[src/rtl/switch_input_ctrl.sv]
// Memory-mapped switch/button input port: synchronises and debounces the pins,
// tracks confirm presses and switch changes, and returns address-selected read data.
module switch_input_ctrl #(
  parameter int SW_WIDTH        = 16,
  parameter int DATA_WIDTH      = 16,
  parameter int DEBOUNCE_CYCLES = 20000,
  parameter int CNT_WIDTH       = 8
) (
  input  logic                  clk,
  input  logic                  rst,
  input  logic                  switchCtrl,
  input  logic [31:0]           address,
  input  logic [SW_WIDTH-1:0]   switchInput,
  input  logic                  confirmation,
  output logic [DATA_WIDTH-1:0] dataIOInput,
  output logic                  dataValid,
  output logic                  confirmPending
);

  localparam int DB_W = (DEBOUNCE_CYCLES > 1) ? $clog2(DEBOUNCE_CYCLES) : 1;
  localparam logic [DB_W-1:0]      DB_MAX  = DB_W'(DEBOUNCE_CYCLES - 1);
  localparam logic [CNT_WIDTH-1:0] CNT_MAX = {CNT_WIDTH{1'b1}};

  localparam logic [31:0] ADDR_CONFIRM = 32'hFFFF_FF00;
  localparam logic [31:0] ADDR_COUNT   = 32'hFFFF_FF02;
  localparam logic [31:0] ADDR_SW      = 32'hFFFF_FFF1;
  localparam logic [31:0] ADDR_UB_SEXT = 32'hFFFF_FFF3;
  localparam logic [31:0] ADDR_UB_ZEXT = 32'hFFFF_FFF5;
  localparam logic [31:0] ADDR_SW3     = 32'hFFFF_FFF7;
  localparam logic [31:0] ADDR_SW8     = 32'hFFFF_FFF9;
  localparam logic [31:0] ADDR_CHANGED = 32'hFFFF_FFFB;

  logic [SW_WIDTH-1:0]   sw_s1_q, sw_s1_d, sw_s2_q, sw_s2_d;
  logic [SW_WIDTH-1:0]   sw_cand_q, sw_cand_d, sw_db_q, sw_db_d;
  logic [DB_W-1:0]       sw_cnt_q, sw_cnt_d;
  logic                  btn_s1_q, btn_s1_d, btn_s2_q, btn_s2_d;
  logic                  btn_cand_q, btn_cand_d, btn_db_q, btn_db_d;
  logic [DB_W-1:0]       btn_cnt_q, btn_cnt_d;
  logic                  pending_q, pending_d, changed_q, changed_d;
  logic [CNT_WIDTH-1:0]  count_q, count_d;
  logic [DATA_WIDTH-1:0] data_q, data_d;
  logic                  valid_q, valid_d;

  logic                  btn_rise_s, sw_change_s;
  logic                  rd_confirm_s, rd_count_s, rd_changed_s;
  logic [7:0]            ub_s;
  logic [DATA_WIDTH-1:0] rd_data_s;

  // Two-flop synchronisers and per-channel debounce counters
  always_comb begin
    sw_s1_d  = switchInput;
    sw_s2_d  = sw_s1_q;
    btn_s1_d = confirmation;
    btn_s2_d = btn_s1_q;

    if (sw_s2_q != sw_cand_q) begin
      sw_cand_d = sw_s2_q;
      sw_cnt_d  = {DB_W{1'b0}};
      sw_db_d   = sw_db_q;
    end else if (sw_cnt_q == DB_MAX) begin
      sw_cand_d = sw_cand_q;
      sw_cnt_d  = sw_cnt_q;
      sw_db_d   = sw_cand_q;
    end else begin
      sw_cand_d = sw_cand_q;
      sw_cnt_d  = sw_cnt_q + DB_W'(1);
      sw_db_d   = sw_db_q;
    end

    if (btn_s2_q != btn_cand_q) begin
      btn_cand_d = btn_s2_q;
      btn_cnt_d  = {DB_W{1'b0}};
      btn_db_d   = btn_db_q;
    end else if (btn_cnt_q == DB_MAX) begin
      btn_cand_d = btn_cand_q;
      btn_cnt_d  = btn_cnt_q;
      btn_db_d   = btn_cand_q;
    end else begin
      btn_cand_d = btn_cand_q;
      btn_cnt_d  = btn_cnt_q + DB_W'(1);
      btn_db_d   = btn_db_q;
    end
  end

  // Sticky flags and press counter; a set on the same edge as a read-clear wins
  always_comb begin
    btn_rise_s   = btn_db_d & ~btn_db_q;
    sw_change_s  = (sw_db_d != sw_db_q);
    rd_confirm_s = switchCtrl && (address == ADDR_CONFIRM);
    rd_count_s   = switchCtrl && (address == ADDR_COUNT);
    rd_changed_s = switchCtrl && (address == ADDR_CHANGED);

    if (btn_rise_s) begin
      pending_d = 1'b1;
    end else if (rd_confirm_s) begin
      pending_d = 1'b0;
    end else begin
      pending_d = pending_q;
    end

    if (btn_rise_s) begin
      if (rd_count_s) begin
        count_d = CNT_WIDTH'(1);
      end else if (count_q == CNT_MAX) begin
        count_d = count_q;
      end else begin
        count_d = count_q + CNT_WIDTH'(1);
      end
    end else if (rd_count_s) begin
      count_d = {CNT_WIDTH{1'b0}};
    end else begin
      count_d = count_q;
    end

    if (sw_change_s) begin
      changed_d = 1'b1;
    end else if (rd_changed_s) begin
      changed_d = 1'b0;
    end else begin
      changed_d = changed_q;
    end
  end

  // Read mux over the pre-edge state
  always_comb begin
    ub_s      = sw_db_q[SW_WIDTH-1 -: 8];
    rd_data_s = {DATA_WIDTH{1'b0}};
    case (address)
      ADDR_CONFIRM: begin
        rd_data_s[0]             = pending_q;
        rd_data_s[8 +: CNT_WIDTH] = count_q;
      end
      ADDR_COUNT:   rd_data_s[CNT_WIDTH-1:0] = count_q;
      ADDR_SW:      rd_data_s[SW_WIDTH-1:0]  = sw_db_q;
      ADDR_UB_SEXT: rd_data_s = {{(DATA_WIDTH-8){ub_s[7]}}, ub_s};
      ADDR_UB_ZEXT: rd_data_s[7:0] = ub_s;
      ADDR_SW3:     rd_data_s[2:0] = sw_db_q[2:0];
      ADDR_SW8:     rd_data_s[7:0] = sw_db_q[7:0];
      ADDR_CHANGED: rd_data_s[0]   = changed_q;
      default:      rd_data_s = {DATA_WIDTH{1'b0}};
    endcase

    if (switchCtrl) begin
      data_d = rd_data_s;
    end else begin
      data_d = data_q;
    end
    valid_d = switchCtrl;
  end

  always_ff @(posedge clk) begin
    if (rst) begin
      sw_s1_q    <= {SW_WIDTH{1'b0}};
      sw_s2_q    <= {SW_WIDTH{1'b0}};
      sw_cand_q  <= {SW_WIDTH{1'b0}};
      sw_db_q    <= {SW_WIDTH{1'b0}};
      sw_cnt_q   <= {DB_W{1'b0}};
      btn_s1_q   <= 1'b0;
      btn_s2_q   <= 1'b0;
      btn_cand_q <= 1'b0;
      btn_db_q   <= 1'b0;
      btn_cnt_q  <= {DB_W{1'b0}};
      pending_q  <= 1'b0;
      changed_q  <= 1'b0;
      count_q    <= {CNT_WIDTH{1'b0}};
      data_q     <= {DATA_WIDTH{1'b0}};
      valid_q    <= 1'b0;
    end else begin
      sw_s1_q    <= sw_s1_d;
      sw_s2_q    <= sw_s2_d;
      sw_cand_q  <= sw_cand_d;
      sw_db_q    <= sw_db_d;
      sw_cnt_q   <= sw_cnt_d;
      btn_s1_q   <= btn_s1_d;
      btn_s2_q   <= btn_s2_d;
      btn_cand_q <= btn_cand_d;
      btn_db_q   <= btn_db_d;
      btn_cnt_q  <= btn_cnt_d;
      pending_q  <= pending_d;
      changed_q  <= changed_d;
      count_q    <= count_d;
      data_q     <= data_d;
      valid_q    <= valid_d;
    end
  end

  assign dataIOInput    = data_q;
  assign dataValid      = valid_q;
  assign confirmPending = pending_q;

endmodule

[config.mk]
export PLATFORM = ihp-sg13g2
export DESIGN_NAME = switch_input_ctrl
export DESIGN_NICKNAME = d
export VERILOG_FILES = /design/src/rtl/switch_input_ctrl.sv
export SDC_FILE = /design/constraint.sdc
export NUM_CORES = 1
export LEC_CHECK = 0
export BUFFER_PORTS_ARGS = -buffer_cell sg13g2_buf_4
export CORE_AREA = 18 18 176 179
export DETAILED_ROUTE_END_ITERATION = 10
export DIE_AREA = 0 0 194 197
export SLEW_MARGIN = 5
export SYNTH_ARGS = -nofsm -noshare
export SYNTH_HDL_FRONTEND = slang
export SYNTH_SLANG_ARGS = --single-unit
[constraint.sdc]
create_clock -name clk -period 3.3 [get_ports clk]
set_clock_uncertainty 0.15 [all_clocks]
set_input_delay 0 -clock clk [delete_from_list [all_inputs] [get_ports clk]]
set_output_delay 0 -clock clk [all_outputs]
set_load 0.01 [all_outputs]
==> results of run 1 <==
==> worst max-delay path, stage by stage, from the launching register on <==
cell	delay, ns
dfrbpq_1	0.25
mux2_1	0.14
nand3b_1	0.09
dlygate4sd3_1	0.41
a21oi_1	0.08
dlygate4sd3_1	0.40
o21ai_1	0.06
dlygate4sd3_1	0.38
a21oi_1	0.07
dlygate4sd3_1	0.37
==> cell families after synthesis <==
group | Yosys count
xor+xnor | 54
flops | 125
compound gates | 126
mux | 2
buf+inv | 58
simple gates | 241
other cells | 1
==> registers in the layout, indices dropped and copies added (netlist names), 8 cells and up <==
signal,count
sw_cand_q,16
dataIOInput,16
sw_db_q,16
btn_cnt_q,15
sw_s2_q,16
count_q,8
sw_cnt_q,15
sw_s1_q,16
==> routing by layer <==
| layer | routed length, um | vias up | global-route usage [%] |
|---|---|---|---|
| Metal2 | 11900 | 2167 | 20.2 |
| Metal3 | 8520 | 94 | 11.0 |
| Metal1 | - | 2666 | - |
| Metal5 | 0 | - | 0 |
| Metal4 | 541 | 0 | 0 |
==> where the power goes <==
group / switching, mW / internal (mW)
combinational: 0.0797 / 0.0975
sequential: 0.0129 / 2.09
clock: 0.555 / 1.44
total: 0.647 / 3.63
==> final cells by class <==
class | instances | area (um2) | share of cell area [%]
clock buffers | 49 | 1500 | 9.93
clock inverters | 3 | 16.3 | 0.108
inverters | 12 | 65.3 | 0.431
multi-input cells | 423 | 4370 | 28.8
flip-flops and latches | 125 | 6120 | 40.4
tie cells | 125 | 907 | 5.99
repair buffers | 158 | 2160 | 14.3
==> layout by cell type, fill, tap and decap left out, types with 16 or more instances in the layout <==
cell,n
o21ai_1,51
buf_8,33
xor2_1,43
buf_16,16
nand3_1,32
a21oi_1,55
nand4_1,16
nor2b_1,60
buf_1,32
buf_4,69
dfrbpq_1,125
nor2_1,37
tiehi,125
dlygate4sd3_1,57
==> what timing repair did <==
action | in CTS | in global routing
hold buffers | 56 | 1
endpoints found under the hold margin | 64 | 1
endpoints found under the setup margin | 0 | 0
setup buffers | 0 | 0
==> metrics by stage <==
stage	power [mW]	setup slack, ns	instances	util, %	area [um2]
after CTS	4.30	0.881	894	60.6	15100
final	4.27	0.786	895	60.6	15200
after global routing	4.40	0.726	895	60.6	15200
after detailed placement	2.26	1.55	786	50.8	12700
after floorplan	2.20	1.95	731	-	11900
after global placement	2.26	1.64	786	50.8	12700
==> final timing paths <==
path / end / depth (start not counted)
setup / recovery: dataIOInput[2] / 9
hold / removal: sw_s1_q[10] / 3
setup reg to reg: dataIOInput[2] / 9
hold reg to reg: sw_s2_q[8] / 1
==> impl_metrics.toml, run 1 <==
[run_status]
outcome = "finished with violations"
violations = "fanout limit"

[routing]
firstDrtPassIters = 4
drc = 0
wl_per_cell_um = 23.4
vias_per_cell = 5.51
route.vias.total = 4927
ant_nets = 0
drt_iter0_drc = 232
drt_wl_total_um = 20900

[global_routing]
antenna_found_initial = 0
grt-ovfl-total = 0
grt_pass1_wl_um = 33700
grt_use_total_pct = 7.60
grt_max_degree = 17
grt_pass1_vias = 5123

[die]
dieArea_mm2 = 0.0382
taps = 0
placementRows = 42
coreArea_mm2 = 0.0250
io_pins = 70
start_util_pct = 44.0
die_h_um = 197
die_w_um = 194

[timing]
period_minus_slack_ns = 2.51
report.final.slew_viol_count = 0
fin_crit_sh_pct = 76.2
rsz0062_at_grt = "false"
fmax_ghz = 0.398
relSlewSlack_pct = 85.8
hold_violations = 0
setup-violations-final = 0
drv_fanout = 1
setup-tns-final_ns = 0
holdWs_ns = 0.0227
worst_pin_slew_ns = 0.357

[cts]
cts-root-buf = "buf_8"
numCtsBuffers = 49
cts_resized = 0
htree_levels = 5
ctsLongestPathBuffers = 3
cts_tree = "built"
insertion_delay_ns = 0.37
cts.sinks = 125
clk_pin_slew_worst_paths_ns = 0.02

[layout]
drive_gt1_share_pct = 14.2
syn_to_final_growth_pct = 37.9
fillers = 1248
final_nets = 946
antennaDiodeCount = 0

[critical_path]
crit_required_ns = 3.40
rrSetupSlack_ns = 0.79
cp-start-kind = "register"
cp-end-kind = "register"
cp.arrival_ns = 2.61
worstReg2RegStart = "sw_db_q[10]"
cp_max_fo = 5
critPathKind = "register to register"
worstSetupStartpoint = "sw_db_q[10]"

[yosys]
synth_cells = 607
synthTopCellsByCount = "dfrbpq_1, nor2b_1, a21oi_1"
ys_seq_area_share_pct = 55.7
synth_seq_cells = 125
syn_area_mm2 = 0.0110
synth.mux.area_fraction_pct = 0.330
synth_top_area_share_pct = 55.7
synth_comb_area_leader = "simple AND/OR/NAND/NOR gates"
ys_types = 35
synth_most_common_cell = "dfrbpq_1"
synth_compound_gate_area_share_pct = 10.9
synth-xor-area-share_pct = 7.13
synth_top_area_cell = "dfrbpq_1"
synth-warning-count = 1
synthFlopType = "dfrbpq_1"
synth_area_leaders = "dfrbpq_1, xor2_1, nor2b_1"
syn_avg_cell_area_um2 = 18.1
synth-simple-area-share_pct = 21.4

[place]
gp_congestion = 0.495
post-dp-hpwl_um = 15100
io_buffers = 69

[power_and_ir_drop]
p_leak_nw = 732
ir_drop_mv = 3.72
cellPowerDensity_mw_per_mm2 = 282

[job]
maxCapViolations = 0

[min_path]
hold_class = "input pin to register"
hp-start = "switchInput[10]"
Note: power is estimated with default switching activity, not from simulation.
==> run 2: changes to the inputs <==
--- a/config.mk
+++ b/config.mk
@@ -9,6 +9,7 @@
 export CORE_AREA = 18 18 176 179
 export DETAILED_ROUTE_END_ITERATION = 10
 export DIE_AREA = 0 0 194 197
+export PLACE_DENSITY = 0.67
 export SLEW_MARGIN = 5
 export SYNTH_ARGS = -nofsm -noshare
 export SYNTH_HDL_FRONTEND = slang
==> constraint.sdc (replaced) <==
create_clock -name clk -period 2.3 [get_ports clk]
set_clock_uncertainty 0.15 [all_clocks]
set_input_delay 0 -clock clk [delete_from_list [all_inputs] [get_ports clk]]
set_output_delay 0 -clock clk [all_outputs]
set_load 0.01 [all_outputs]
==> run 2 against run 1 <==
  * Non-clock buffer count rose by 6
  * Worst setup slack got worse by 0.62 ns
  * The run still ends with fanout limit unresolved
  * Critical endpoint is now dataIOInput[7]
  * Sequential share of layout area fell by 0.14 points
  * Global-route usage fell by 0.17 points
==> impl_metrics.toml, run 2 (synthesis gave the netlist of run 1 again) <==
[routing]
drt_iter0_drc = 265
vias_per_cell = 5.49
wl_per_cell_um = 23.0
metal4WireLength_um = 623
ant_nets = 0
topRoutingLayerUsed = "Metal4"
drt-metal2-wl_um = 11500
route.vias.total = 4947
metal3_length_um = 8530
drt_wl_total_um = 20700
drc = 0
firstDrtPassIters = 4

[critical_path]
slowest_stage = "dlygate4sd3_1"
cp-start-kind = "input pin"
crit_required_ns = 2.39
rrSetupSlack_ns = 0.17
cp.arrival_ns = 2.23
crit_chain = "dlygate4sd3_1 > buf_4 > buf_1 > nor2b_2 > nand3_1 > dlygate4sd3_1 > nor3_2 > a221oi_1 > dlygate4sd3_1 > nor2_1"
cpPeakStageDelay_ns = 0.47
cp_common_cell = "dlygate4sd3_1"
cp_max_fo = 7
ff2ff_path_depth = 8
critPathKind = "input pin to register"
timing.rr.end = "dataIOInput[2]"
cp-end-kind = "register"
worstReg2RegStart = "sw_db_q[10]"

[global_routing]
grt_use_total_pct = 7.43
grt_pass1_vias = 5140
grt_pass1_wl_um = 33000
grt-ovfl-total = 0
antenna_found_initial = 0
grt_max_degree = 17

[min_path]
hold-path-cell-count = 6
worstHoldEndpoint = "dataIOInput[11]"
hold_class = "input pin to register"
hp-start = "address[7]"

[die]
dieArea_mm2 = 0.0382
taps = 0
die_w_um = 194
start_util_pct = 44.0
io_pins = 70
placementRows = 42
die_h_um = 197
coreArea_mm2 = 0.0250

[job]
maxCapViolations = 0

[layout]
fin_util_pct = 60.8
layout_common_cells = "dfrbpq_1, tiehi, buf_4"
design_area_mm2 = 0.0152
final_nets = 952
finalNonFillerCells = 901
antennaDiodeCount = 0
drive_gt1_share_pct = 14.1
syn_to_final_growth_pct = 38.4

[timing]
setup-violations-final = 0
setup-tns-final_ns = 0
rsz0062_at_grt = "false"
fmax_ghz = 0.468
worst_pin_slew_ns = 0.432
fin_crit_sh_pct = 92.9
hold_violations = 0
relSlewSlack_pct = 82.8
report.final.slew_viol_count = 0
period_minus_slack_ns = 2.14
drv_fanout = 1

[cts]
cts_tree = "built"
cts.sinks = 125
numCtsBuffers = 49
cts_resized = 0
cts-root-buf = "buf_8"
clk_pin_slew_worst_paths_ns = 0.02
htree_levels = 5
ctsLongestPathBuffers = 3
insertion_delay_ns = 0.37

[power_and_ir_drop]
cellPowerDensity_mw_per_mm2 = 404
fin_total_pwr_mw = 6.14
p_leak_nw = 725
ir_drop_mv = 13.7

[place]
io_buffers = 69
dp_cells = 788
post-dp-hpwl_um = 14800
gp_congestion = 0.497
place_area_mm2 = 0.0127

[run_status]
violations = "fanout limit"
outcome = "finished with violations"
## run 2: worst max path at each step
stage | end | startpoint | slack, ns
after floorplan | btn_cnt_q[14] | btn_cnt_q[2] | 0.95
after global placement | sw_db_q[15] | sw_cand_q[4] | 0.72
after detailed placement | sw_db_q[9] | sw_cand_q[8] | 0.68
after CTS | dataIOInput[7] | address[5] | 0.003
after global routing | dataIOInput[7] | address[5] | 0.04
final | dataIOInput[7] | address[1] | 0.16
## run 2: layout make-up
| type | count | area, um2 |
|---|---|---|
| inverter | 12 | 65.3 |
| clock inverter | 3 | 16.3 |
| fill | 1261 | 9790 |
| timing repair buffer | 164 | 2220 |
| sequential | 125 | 6120 |
| multi-input combinational | 423 | 4370 |
| clock buffer | 49 | 1500 |
| tie | 125 | 907 |
## run 2: metal layers
| metal | global-route usage [%] | up-vias |
|---|---|---|
| Metal5 | 0 | - |
| Metal4 | 0.137 | 0 |
| Metal3 | 11.0 | 103 |
| Metal2 | 19.4 | 2175 |
| Metal1 | - | 2669 |
## run 2: per-stage QoR
stage | setup slack (ns) | hold slack (ns)
2_1_floorplan | 0.954 | -0.0599
3_3_place_gp | 0.725 | 0.00320
3_5_place_dp | 0.683 | 0.00419
4_1_cts | 0.00322 | 0.000182
5_1_grt | 0.0361 | 0.0108
6_report | 0.164 | 0.0158
## run 2: timing repair
action	4_1_cts	5_1_grt
endpoints found under the setup margin	0	2
hold endpoints to repair	64	0
setup buffers	0	3
hold buffers	59	0
## run 2: critical path: cells and delay by family
family,cells,cell delay [ns]
buffers and inverters,5,1.52
AO/OA/AOI/OAI,1,0.13
AND/OR/NAND/NOR,4,0.59
## run 2: report_power, final
part | switching (mW) | internal (mW) | total, mW
sequential | 0.0191 | 3.00 | 3.02
combinational | 0.115 | 0.141 | 0.257
clock | 0.804 | 2.06 | 2.87
total | 0.939 | 5.20 | 6.14
